<file path="config.mk">
export PLATFORM = asap7
export DESIGN_NAME = vec_issue_seq
export DESIGN_NICKNAME = d
export VERILOG_FILES = /design/src/rtl/vec_pkg.sv /design/src/rtl/vec_insn_decode.sv /design/src/rtl/vec_issue_seq.sv
export SDC_FILE = /design/constraint.sdc
export NUM_CORES = 1
export LEC_CHECK = 0
export BUFFER_PORTS_ARGS = -buffer_cell BUFx2_ASAP7_75t_R
export CORE_ASPECT_RATIO = 0.75
export CORE_UTILIZATION = 32
export CORNER = TC
export DETAILED_ROUTE_END_ITERATION = 16
export SLEW_MARGIN = 30
export SYNTH_ARGS = -nofsm -noshare
export SYNTH_HDL_FRONTEND = slang
export SYNTH_SLANG_ARGS = --single-unit
</file>
<file path="constraint.sdc">
# times in ps, capacitances in fF
create_clock -name clk -period 510 [get_ports clk]
set_input_delay 102 -clock clk [delete_from_list [all_inputs] [get_ports clk]]
set_output_delay 102 -clock clk [all_outputs]
set_load 3 [all_outputs]
</file>
<file path="src/rtl/vec_pkg.sv">
// Shared encodings for the vector issue sequencer: instruction match constants,
// funct7 op codes, micro-op/SEW encodings and FSM state values.
package vec_pkg;

   localparam logic [6:0] OPC_VEC = 7'h5B;
   localparam logic [2:0] F3_VEC  = 3'b010;

   localparam logic [4:0] F7_VADD = 5'b00000;
   localparam logic [4:0] F7_VSUB = 5'b00001;
   localparam logic [4:0] F7_VMUL = 5'b00010;
   localparam logic [4:0] F7_VLD  = 5'b00100;
   localparam logic [4:0] F7_VST  = 5'b00101;
   localparam logic [4:0] F7_S2V  = 5'b01000;
   localparam logic [4:0] F7_V2S  = 5'b01001;

   typedef logic [2:0] vop_t;
   localparam vop_t VOP_VADD = 3'd0;
   localparam vop_t VOP_VSUB = 3'd1;
   localparam vop_t VOP_VMUL = 3'd2;
   localparam vop_t VOP_VLD  = 3'd3;
   localparam vop_t VOP_VST  = 3'd4;
   localparam vop_t VOP_S2V  = 3'd5;
   localparam vop_t VOP_V2S  = 3'd6;

   localparam logic [1:0] SEW_8   = 2'b00;
   localparam logic [1:0] SEW_16  = 2'b01;
   localparam logic [1:0] SEW_32  = 2'b10;
   localparam logic [1:0] SEW_BAD = 2'b11;

   localparam logic ST_IDLE  = 1'b0;
   localparam logic ST_ISSUE = 1'b1;

   function automatic logic vop_is_mem(input vop_t v);
      return (v == VOP_VLD) || (v == VOP_VST);
   endfunction

   function automatic logic vop_writes_vreg(input vop_t v);
      return (v == VOP_VADD) || (v == VOP_VSUB) || (v == VOP_VMUL) ||
             (v == VOP_VLD) || (v == VOP_S2V);
   endfunction

endpackage

</file>
<file path="src/rtl/vec_insn_decode.sv">
// Combinational field decode and legality check for one vector instruction word.
// Register use: arithmetic reads vd/vs1/vs2; VLD, VST (store data) and S2V use vd; V2S reads vs2.
module vec_insn_decode
   import vec_pkg::*;
#(
   parameter int NVREG = 8,
   parameter int VR_W  = $clog2(NVREG)
) (
   input  logic [31:0]     insn,
   output logic            is_vec,
   output logic            legal,
   output logic [2:0]      vop,
   output logic [1:0]      sew,
   output logic [VR_W-1:0] vd,
   output logic [VR_W-1:0] vs1,
   output logic [VR_W-1:0] vs2
);

   logic [4:0] f_op, f_vd, f_vs1, f_vs2;
   logic       use_vd, use_vs1, use_vs2, op_ok, regs_ok;

   assign f_op  = insn[29:25];
   assign f_vd  = insn[11:7];
   assign f_vs1 = insn[19:15];
   assign f_vs2 = insn[24:20];

   assign is_vec = (insn[6:0] == OPC_VEC) && (insn[14:12] == F3_VEC);
   assign sew    = insn[31:30];
   assign vd     = f_vd[VR_W-1:0];
   assign vs1    = f_vs1[VR_W-1:0];
   assign vs2    = f_vs2[VR_W-1:0];

   always_comb begin
      vop     = VOP_VADD;
      use_vd  = 1'b0;
      use_vs1 = 1'b0;
      use_vs2 = 1'b0;
      op_ok   = 1'b1;
      case (f_op)
         F7_VADD: begin vop = VOP_VADD; use_vd = 1'b1; use_vs1 = 1'b1; use_vs2 = 1'b1; end
         F7_VSUB: begin vop = VOP_VSUB; use_vd = 1'b1; use_vs1 = 1'b1; use_vs2 = 1'b1; end
         F7_VMUL: begin vop = VOP_VMUL; use_vd = 1'b1; use_vs1 = 1'b1; use_vs2 = 1'b1; end
         F7_VLD:  begin vop = VOP_VLD;  use_vd = 1'b1; end
         F7_VST:  begin vop = VOP_VST;  use_vd = 1'b1; end
         F7_S2V:  begin vop = VOP_S2V;  use_vd = 1'b1; end
         F7_V2S:  begin vop = VOP_V2S;  use_vs2 = 1'b1; end
         default: op_ok = 1'b0;
      endcase
      regs_ok = !(use_vd  && (32'(f_vd)  >= NVREG)) &&
                !(use_vs1 && (32'(f_vs1) >= NVREG)) &&
                !(use_vs2 && (32'(f_vs2) >= NVREG));
      legal = is_vec && op_ok && (sew != SEW_BAD) && regs_ok;
   end

endmodule

</file>
<file path="src/rtl/vec_issue_seq.sv">
// Vector issue sequencer: accepts one instruction at a time and expands it into
// per-beat micro-ops with registered outputs and per-beat load/store addresses.
module vec_issue_seq
   import vec_pkg::*;
#(
   parameter  int VLEN   = 128,
   parameter  int LANE_W = 32,
   parameter  int NVREG  = 8,
   parameter  int XLEN   = 32,
   localparam int NBEATS = VLEN / LANE_W,
   localparam int BEAT_W = $clog2(NBEATS),
   localparam int VR_W   = $clog2(NVREG)
) (
   input  logic              clk,
   input  logic              rst_n,
   input  logic              in_valid,
   output logic              in_ready,
   input  logic [31:0]       in_insn,
   input  logic [XLEN-1:0]   in_rs1_val,
   input  logic              flush,
   output logic              out_valid,
   input  logic              out_ready,
   output logic [2:0]        out_vop,
   output logic [1:0]        out_sew,
   output logic [VR_W-1:0]   out_vd,
   output logic [VR_W-1:0]   out_vs1,
   output logic [VR_W-1:0]   out_vs2,
   output logic [BEAT_W-1:0] out_beat,
   output logic              out_last,
   output logic [XLEN-1:0]   out_addr,
   output logic [XLEN-1:0]   out_scalar,
   output logic              out_vreg_write,
   output logic              out_mem_read,
   output logic              out_mem_write,
   output logic              out_scalar_wb,
   output logic              illegal,
   output logic              busy
);

   localparam logic [XLEN-1:0]   ADDR_STEP = XLEN'(LANE_W / 8);
   localparam logic [BEAT_W-1:0] LAST_BEAT = BEAT_W'(NBEATS - 1);

   logic            dec_is_vec, dec_legal;
   logic [2:0]      dec_vop;
   logic [1:0]      dec_sew;
   logic [VR_W-1:0] dec_vd, dec_vs1, dec_vs2;

   vec_insn_decode #(.NVREG(NVREG), .VR_W(VR_W)) u_dec (
      .insn   (in_insn),
      .is_vec (dec_is_vec),
      .legal  (dec_legal),
      .vop    (dec_vop),
      .sew    (dec_sew),
      .vd     (dec_vd),
      .vs1    (dec_vs1),
      .vs2    (dec_vs2)
   );

   logic              state_q, state_d, rst_done_q, rst_done_d;
   logic [2:0]        vop_q, vop_d;
   logic [1:0]        sew_q, sew_d;
   logic [VR_W-1:0]   vd_q, vd_d, vs1_q, vs1_d, vs2_q, vs2_d;
   logic [BEAT_W-1:0] beat_q, beat_d, beat_inc;
   logic [XLEN-1:0]   addr_q, addr_d, scalar_q, scalar_d;
   logic              last_q, last_d, vreg_write_q, vreg_write_d;
   logic              mem_read_q, mem_read_d, mem_write_q, mem_write_d;
   logic              scalar_wb_q, scalar_wb_d, illegal_q, illegal_d;
   logic              fire, accept, load;

   assign beat_inc = beat_q + BEAT_W'(1);

   always_comb begin
      fire     = (state_q == ST_ISSUE) && out_ready;
      in_ready = rst_done_q && !flush && ((state_q == ST_IDLE) || (fire && last_q));
      accept   = in_valid && in_ready;
      load     = accept && dec_is_vec && dec_legal;

      rst_done_d   = 1'b1;
      illegal_d    = accept && dec_is_vec && !dec_legal;
      state_d      = state_q;
      vop_d        = vop_q;
      sew_d        = sew_q;
      vd_d         = vd_q;
      vs1_d        = vs1_q;
      vs2_d        = vs2_q;
      beat_d       = beat_q;
      addr_d       = addr_q;
      scalar_d     = scalar_q;
      last_d       = last_q;
      vreg_write_d = vreg_write_q;
      mem_read_d   = mem_read_q;
      mem_write_d  = mem_write_q;
      scalar_wb_d  = scalar_wb_q;

      // Outputs read as zero whenever no micro-op is being offered.
      if (flush || (fire && last_q)) begin
         state_d      = ST_IDLE;
         vop_d        = '0;
         sew_d        = '0;
         vd_d         = '0;
         vs1_d        = '0;
         vs2_d        = '0;
         beat_d       = '0;
         addr_d       = '0;
         scalar_d     = '0;
         last_d       = 1'b0;
         vreg_write_d = 1'b0;
         mem_read_d   = 1'b0;
         mem_write_d  = 1'b0;
         scalar_wb_d  = 1'b0;
      end

      if (load) begin
         state_d      = ST_ISSUE;
         vop_d        = dec_vop;
         sew_d        = dec_sew;
         vd_d         = dec_vd;
         vs1_d        = dec_vs1;
         vs2_d        = dec_vs2;
         beat_d       = '0;
         addr_d       = vop_is_mem(dec_vop) ? in_rs1_val : '0;
         scalar_d     = in_rs1_val;
         last_d       = (dec_vop == VOP_V2S);
         vreg_write_d = vop_writes_vreg(dec_vop);
         mem_read_d   = (dec_vop == VOP_VLD);
         mem_write_d  = (dec_vop == VOP_VST);
         scalar_wb_d  = (dec_vop == VOP_V2S);
      end else if (!flush && fire && !last_q) begin
         beat_d = beat_inc;
         addr_d = (mem_read_q || mem_write_q) ? addr_q + ADDR_STEP : addr_q;
         last_d = (beat_inc == LAST_BEAT);
      end
   end

   always_ff @(posedge clk or negedge rst_n) begin
      if (!rst_n) begin
         state_q      <= ST_IDLE;
         rst_done_q   <= 1'b0;
         vop_q        <= '0;
         sew_q        <= '0;
         vd_q         <= '0;
         vs1_q        <= '0;
         vs2_q        <= '0;
         beat_q       <= '0;
         addr_q       <= '0;
         scalar_q     <= '0;
         last_q       <= 1'b0;
         vreg_write_q <= 1'b0;
         mem_read_q   <= 1'b0;
         mem_write_q  <= 1'b0;
         scalar_wb_q  <= 1'b0;
         illegal_q    <= 1'b0;
      end else begin
         state_q      <= state_d;
         rst_done_q   <= rst_done_d;
         vop_q        <= vop_d;
         sew_q        <= sew_d;
         vd_q         <= vd_d;
         vs1_q        <= vs1_d;
         vs2_q        <= vs2_d;
         beat_q       <= beat_d;
         addr_q       <= addr_d;
         scalar_q     <= scalar_d;
         last_q       <= last_d;
         vreg_write_q <= vreg_write_d;
         mem_read_q   <= mem_read_d;
         mem_write_q  <= mem_write_d;
         scalar_wb_q  <= scalar_wb_d;
         illegal_q    <= illegal_d;
      end
   end

   assign out_valid      = (state_q == ST_ISSUE);
   assign busy           = (state_q != ST_IDLE);
   assign out_vop        = vop_q;
   assign out_sew        = sew_q;
   assign out_vd         = vd_q;
   assign out_vs1        = vs1_q;
   assign out_vs2        = vs2_q;
   assign out_beat       = beat_q;
   assign out_last       = last_q;
   assign out_addr       = addr_q;
   assign out_scalar     = scalar_q;
   assign out_vreg_write = vreg_write_q;
   assign out_mem_read   = mem_read_q;
   assign out_mem_write  = mem_write_q;
   assign out_scalar_wb  = scalar_wb_q;
   assign illegal        = illegal_q;

endmodule

</file>
==> flow_summary.ini, run 1 <==
[status]
run_status = finished, final reports clean

[clock_network]
cts_sinks = 88
post_cts.repair.setup_buffers = 0
clockRootBuffer = BUFx4
clockBufferDepth = 2
cts_tree = done
htree_levels = 3
cts_hold_buf = 0
cts.clk_slew.worst_paths_ps = 27
ctsResizeCount = 0
clock_latency_ps = 67
cts_made_buffers = 9

[final_layout]
fin_cells = 850
area_delta_synth_final_pct = 23.5
nets = 818
fill_cells = 1221
n_antenna_cell = 0
drive_above_1_share_pct = 31.2
final_util_pct = 40.3

[worst_setup_path]
cp-start-kind = register
regToRegSetupSlack_ps = 109
worstPathRequired_ps = 557
ff2ff_path_depth = 6
r2r-end = out_addr[18]
path_class = register to register
crit_fanout = 8
reg2reg_from = out_addr[2]
worstPathArrival_ps = 448
endpoint_kind = register

[logic_synthesis]
syn_area_per_cell_um2 = 0.142
async_flop_share_pct = 100
synth_fa_ha_area_share_pct = 0
synth_simple_gate_area_share_pct = 15.5
synth_commonest_cells = INVx1, DFFASRHQNx1, AO32x1, BUFx2, AO21x1
synthXorXnorAreaFrac_pct = 0.667
yosysTopAreaCell = DFFASRHQNx1
synth_top_flop_cell = DFFASRHQNx1
synth_most_common_cell = INVx1
syn_area_um2 = 74.3
seq_area_frac_synth_pct = 44.9
synthCells = 523
yosys_warnings = 1
synth.area.top_cells = DFFASRHQNx1, AO32x1, INVx1
synth_compound_area_share_pct = 28.2
synth-seq-cells = 88
synth.distinct_cells = 44
yosysTopAreaCellShare_pct = 44.9
synth_comb_area_leader = compound AO/OA/AOI/OAI gates

[placement]
numPlacedInstances = 834
port_buffers = 157
gp_congestion = 0.556
hpwl_um = 1540

[floorplanning]
core_um2 = 227
start_util_pct = 32.7
dieArea_um2 = 298
rows = 48
io_pins = 158
die_w_um = 19.6
die_h_um = 15.2

[power]
power.total_mw = 0.285
ir_drop_mv = 1.00
power_density_mw_per_mm2 = 3110
leakage_nw = 65.2

[timing]
tightest_slew_ps = 150
setup_tns_ps = 0
hold_viol = 0
rsz0062_at_grt = no
relSlewSlack_pct = 53.2
fmax_mhz = 2490
setup_viol_count_final = 0
slew_viol_final = 0
fin_crit_sh_pct = 78.7
fin_crit_ps = 401
holdWs_ps = 48.0
skew_ps = 4.96

[drt]
vias = 6379
drt-total-wl_um = 2100
wl_per_cell_um = 2.47
via_per_inst = 7.50
dr.pass1.iters = 4
first_iter_violations = 234
drc = 0
ant_nets = 0

[min_path]
min_path_type = input port to asynchronous set/reset pin

[global_route]
grt.total_usage_pct = 8.44
grt_pass1_wl_um = 3120
grt_pass1_vias = 5560
grt_start_max_net_pins = 50
grt_overflow_total = 0

[job]
cap_violations = 0
placed cells by master, fill, tap and decap left out, drive strengths merged:
cell type	instances
XOR2	1
AO32	59
AO211	1
OR4	12
AOI211	9
TIEHI	89
XNOR2	2
NAND3	1
OAI21	4
AND2	17
AO21	21
DFFASRHQN	88
NAND2	6
AO221	18
NOR3	3
OAI22	5
AOI21	17
AOI22	6
AND4	10
AND3	16
NOR2	13
OR5	10
OA21	4
AO22	16
OR3	16
OA211	5
OA221	1
BUF	178
AND5	6
INV	111
OR2	7
OA22	2
per-stage QoR:
stage	setup slack, ps	area [um^2]
after global routing	96.8	91.7
after global placement	80.3	90.1
final	109	91.7
after CTS	110	91.7
after detailed placement	78.9	90.1
after floorplan	127	78.1
cell type report:
cell class	instances	area, um^2	area share, %
flip-flops and latches	88	33.4	36.4
clock inverters	4	0.335	0.366
repair buffers	166	12.4	13.5
well taps	96	2.80	3.05
clock buffers	12	1.27	1.38
tie cells	89	3.89	4.24
multi-input cells	288	33.0	35.9
inverters	107	4.68	5.10
cell families after synthesis:
group,after synthesis
xor+xnor,3
other cells,1
flops,88
compound gates,168
simple gates,117
buf+inv,146
critical path: stages, from the launching register on:
cell         delay [ps]
DFFASRHQNx1          87
OR5x1                73
OR3x2                57
OR4x1                50
OR5x1                60
AO221x1              36
AOI22x1              16
report_power, final:
part / internal [mW] / switching [mW] / leakage [nW]
Combinational: 0.0165 / 0.0295 / 50.7
Sequential: 0.116 / 0.00230 / 12.6
Clock: 0.0476 / 0.0734 / 1.90
Total: 0.180 / 0.105 / 65.2
state kept, by name (all words and copies together), names as in the netlist:
name,cells
out_addr,32
out_vop,3
out_vd,3
out_last,1
out_vs1,3
out_beat,2
illegal,1
busy,1
out_sew,2
out_scalar_wb,1
out_scalar,32
out_vs2,3
out_mem_read,1
rst_done_q,1
out_mem_write,1
out_vreg_write,1
routing by layer:
layer	track usage (%)	vias to the layer above	routed length [um]
M1	-	2282	-
M6	0	0	0
M3	13.9	495	837
M7	0	-	0
M5	2.33	0	77
M4	3.18	87	251
M2	22.3	3515	931
how the worst max path moves through the flow:
stage,start,endpoint,slack [ps]
final,out_addr[2],out_addr[18],109
after global routing,out_addr[2],out_addr[18],97
after CTS,out_addr[2],out_addr[18],110
after detailed placement,in_valid,out_addr[19],79
after global placement,in_valid,out_scalar[24],80
after floorplan,in_insn[29],out_addr[24],127
(Power assumes the default switching activity.)
==> run 2: changes to the inputs <==
clock period = 360 ps   (was 510 ps; I/O delays follow)
==> run 2 against run 1 <==
  * Worst hold slack worse by 36 ps
  * Count of clock-buffer cells in the layout is 1 lower
  * Critical path depth stayed put
  * Critical endpoint unchanged
  * Largest power group unchanged
  * Clock power is 59% higher
==> flow_summary.ini, run 2 (synthesis gave the netlist of run 1 again) <==
[job]
cap_violations = 0

[clock_network]
cts_sinks = 88
cts_tree = done
cts.clk_slew.worst_paths_ps = 31
cts_hold_buf = 0
htree_levels = 3
cts_made_buffers = 9
clockRootBuffer = BUFx4
clockBufferDepth = 2
ctsResizeCount = 0
clock_latency_ps = 68
post_cts.repair.setup_buffers = 0

[min_path]
min_path_type = input port to asynchronous set/reset pin

[timing]
fmax_mhz = 2920
setup_viol_count_final = 0
skew_ps = 4.64
fin_crit_ps = 342
holdWs_ps = 12.2
hold_viol = 0
rsz0062_at_grt = no
tightest_slew_ps = 145
relSlewSlack_pct = 54.8
setup_tns_ps = 0
fin_crit_sh_pct = 95.0
slew_viol_final = 0

[worst_setup_path]
regToRegSetupSlack_ps = 18
crit_fanout = 8
ff2ff_path_depth = 6
path_class = register to register
cp-start-kind = register
r2r-end = out_addr[18]
worstPathArrival_ps = 390
endpoint_kind = register
worstPathRequired_ps = 408
reg2reg_from = out_addr[2]

[floorplanning]
core_um2 = 227
io_pins = 158
die_h_um = 15.2
dieArea_um2 = 298
start_util_pct = 32.7
rows = 48
die_w_um = 19.6

[placement]
numPlacedInstances = 867
gp_congestion = 0.561
place_area_um2 = 93.4
port_buffers = 157
hpwl_um = 1590

[global_route]
grt_start_max_net_pins = 50
grt_pass1_wl_um = 3160
grt_pass1_vias = 5773
grt.total_usage_pct = 8.52
grt_overflow_total = 0

[power]
leakage_nw = 72.1
ir_drop_mv = 1.77
power_density_mw_per_mm2 = 4470

[final_layout]
layout_common_cells = BUFx2, INVx1, TIEHIx1
area_delta_synth_final_pct = 29.1
final_util_pct = 42.2
final_common_cell = BUFx2
n_antenna_cell = 0
fill_cells = 1253
final_cell_area_um2 = 95.9
multi_input_area_um2 = 33.0
seq_area_um2 = 33.4
fin_cells = 883
nets = 851
drive_above_1_share_pct = 34.1

[drt]
first_iter_violations = 290
wl_per_cell_um = 2.38
drc = 0
drt-total-wl_um = 2100
vias = 6484
dr.pass1.iters = 4
via_per_inst = 7.34
ant_nets = 0

[status]
run_status = finished, final reports clean
## run 2: how the worst max path moves through the flow
stage	start	to	slack [ps]
final	out_addr[2]	out_addr[18]	18
after global routing	out_addr[2]	out_addr[18]	9
after CTS	out_addr[2]	out_addr[18]	18
after detailed placement	in_valid	out_addr[14]	-3
after global placement	in_valid	out_addr[14]	-0.6
after floorplan	out_addr[2]	out_addr[18]	-0.4
## run 2: cell type report
type	count	share of cell area [%]
Tap cell	96	2.92
Multi-Input combinational cell	288	34.4
Clock buffer	11	1.38
Timing Repair Buffer	199	16.4
Sequential cell	88	34.8
Tie cell	89	4.06
Inverter	107	4.88
Clock inverter	5	1.20
## run 2: layer usage
layer,global-route usage [%],routed length (um),share of wire (%),vias up
M7,0,0,0,-
M6,0,0,0,0
M5,2.59,84,4.0,0
M4,3.21,260,12,84
M3,14.2,847,40,484
M2,22.1,909,43,3568
M1,-,-,-,2348
## run 2: worst max-delay path, stage by stage (launching register included)
cell and delay, ps:
DFFASRHQNx1 66, OR5x1 55, OR3x2 51, OR4x1 46, OR5x1 51, AO221x1 35
AOI22x1 17
## run 2: stage by stage
stage                     power [mW]  worst slack [ps]
after global placement         0.242            -0.577
final                          0.429              18.0
after global routing           0.446              9.17
after detailed placement       0.242             -3.13
after floorplan                0.210            -0.408
after CTS                      0.432              18.4
## run 2: power breakdown
part | total [mW] | switching (mW) | internal, mW
Sequential | 0.166 | 0.00242 | 0.163
Combinational | 0.0703 | 0.0432 | 0.0270
Clock | 0.192 | 0.115 | 0.0777
==> run 3: changes to the inputs <==
clock period = 390 ps   (was 360 ps; I/O delays follow)
==> run 3 against run 2 <==
  * Routed wire length up 1.0%
  * Flip-flop and latch count unchanged
  * First-iteration DRC count down 23%
  * Count of clock-buffer cells in the layout down 2
  * Sequential share of layout area up 0.81 points
  * Die area did not move
  * Sequential power shrank 8%
  * Utilization fell by 0.96 points
  * Worst setup slack improved by 26 ps
  * Largest cell class unchanged
  * Non-clock buffer count is 20 lower
  * Register-to-register slack improved by 26 ps
==> flow_summary.ini, run 3 (synthesis gave the netlist of run 1 again) <==
[drt]
ant_nets = 0
first_iter_violations = 223
wl_m2_um = 945
wl_per_cell_um = 2.46
vias = 6413
routed-wl-m3_um = 859
dr.pass1.iters = 4
via_per_inst = 7.43
dr_wl_m4_um = 247
drt-total-wl_um = 2120
drc = 0

[timing]
setup_viol_count_final = 0
setup_tns_ps = 0
fin_crit_sh_pct = 88.8
holdWs_ps = 16.0
rsz0062_at_grt = no
relSlewSlack_pct = 54.1
skew_ps = 5.64
fmax_mhz = 2890
tightest_slew_ps = 147
layout_setup_ws_ps = 43.7
slew_viol_final = 0
hold_viol = 0
fin_crit_ps = 346

[clock_network]
clock_latency_ps = 69
cts_hold_buf = 0
post_cts.repair.setup_buffers = 0
ctsResizeCount = 0
cts_sinks = 88
clockBufferDepth = 2
cts_made_buffers = 9
htree_levels = 3
cts_tree = done
clockRootBuffer = BUFx4
cts.clk_slew.worst_paths_ps = 31

[floorplanning]
io_pins = 158
die_w_um = 19.6
rows = 48
start_util_pct = 32.7
dieArea_um2 = 298
die_h_um = 15.2
core_um2 = 227

[power]
combPwrFrac_pct = 16.8
p_sw_share_pct = 39.5
p_seq_share_pct = 41.0
ir_drop_mv = 1.71
p_switching_mw = 0.148
leakage_nw = 68.4
power.total_mw = 0.374
clkPwrFrac_pct = 42.2
power_density_mw_per_mm2 = 4000
intPower_mw = 0.226

[global_route]
grt_start_max_net_pins = 58
grt_pass1_vias = 5658
grt_overflow_total = 0
grt_pass1_wl_um = 3160
grt.total_usage_pct = 8.55

[worst_setup_path]
endpoint_kind = register
crit_fanout = 7
regToRegSetupSlack_ps = 44
worstPathArrival_ps = 411
worstPathRequired_ps = 454
cp-start-kind = register
path_class = register to register

[final_layout]
area_delta_synth_final_pct = 26.1
nets = 831
n_antenna_cell = 0
layout_common_cells = BUFx2, INVx1, TIEHIx1
final_common_cell = BUFx2
drive_above_1_share_pct = 32.3

[status]
run_status = finished, final reports clean

[placement]
gp_congestion = 0.555
hpwl_um = 1600
port_buffers = 157
dp_slack_ps = 19.9

[min_path]
min_path_type = input port to asynchronous set/reset pin

[job]
cap_violations = 0
==> run 3: cell type report <==
class,count,area (um^2)
tie cells,89,3.89
fillers,1241,134
clock inverters,7,1.08
multi-input cells,288,33.0
inverters,107,4.68
well taps,96,2.80
clock buffers,9,0.919
repair buffers,179,14.0
flip-flops and latches,88,33.4
==> run 3: power groups by stage <==
stage	sequential [mW]	combinational, mW	clock [mW]
finish	0.153	0.0628	0.158
global route	0.154	0.0668	0.169
CTS	0.154	0.0628	0.160
detailed placement	0.159	0.0626	0
global placement	0.159	0.0629	0
floorplan	0.159	0.0354	0
==> run 3: critical path, stage by stage, from the launching register on <==
cell	delay, ps
DFFASRHQNx1	74
OR5x1	57
OR3x2	39
BUFx3	26
OR4x1	50
OR4x1	42
AO221x1	29
AO22x2	26
==> run 3: metal layers <==
metal	vias up	GRT usage, %	part of all wire, %
M1	2308	-	-
M2	3546	22.2	45
M3	474	14.4	40
M4	85	3.57	12
M5	0	2.07	3.3
M6	0	0	0
M7	-	0	0
==> run 3: path summary, 6_finish.rpt <==
kind,startpoint,endpoint,cells past startpoint
setup reg to reg,out_addr[5],out_addr[27],7
hold / removal,rst_n,out_scalar[16],1
max in group asynchronous,rst_n,out_scalar[3],2
setup / recovery,out_addr[5],out_addr[27],7
hold reg to reg,out_scalar_wb,out_scalar_wb,1
min in group clk,in_rs1_val[13],out_scalar[13],2
==> run 3: through the flow <==
step / cells / area [um^2] / util, %
after floorplan: 611 / 78.1 / -
after global placement: 847 / 91.7 / 40.3
after detailed placement: 847 / 91.7 / 40.3
after CTS: 863 / 93.7 / 41.2
after global routing: 863 / 93.7 / 41.2
final: 863 / 93.7 / 41.2
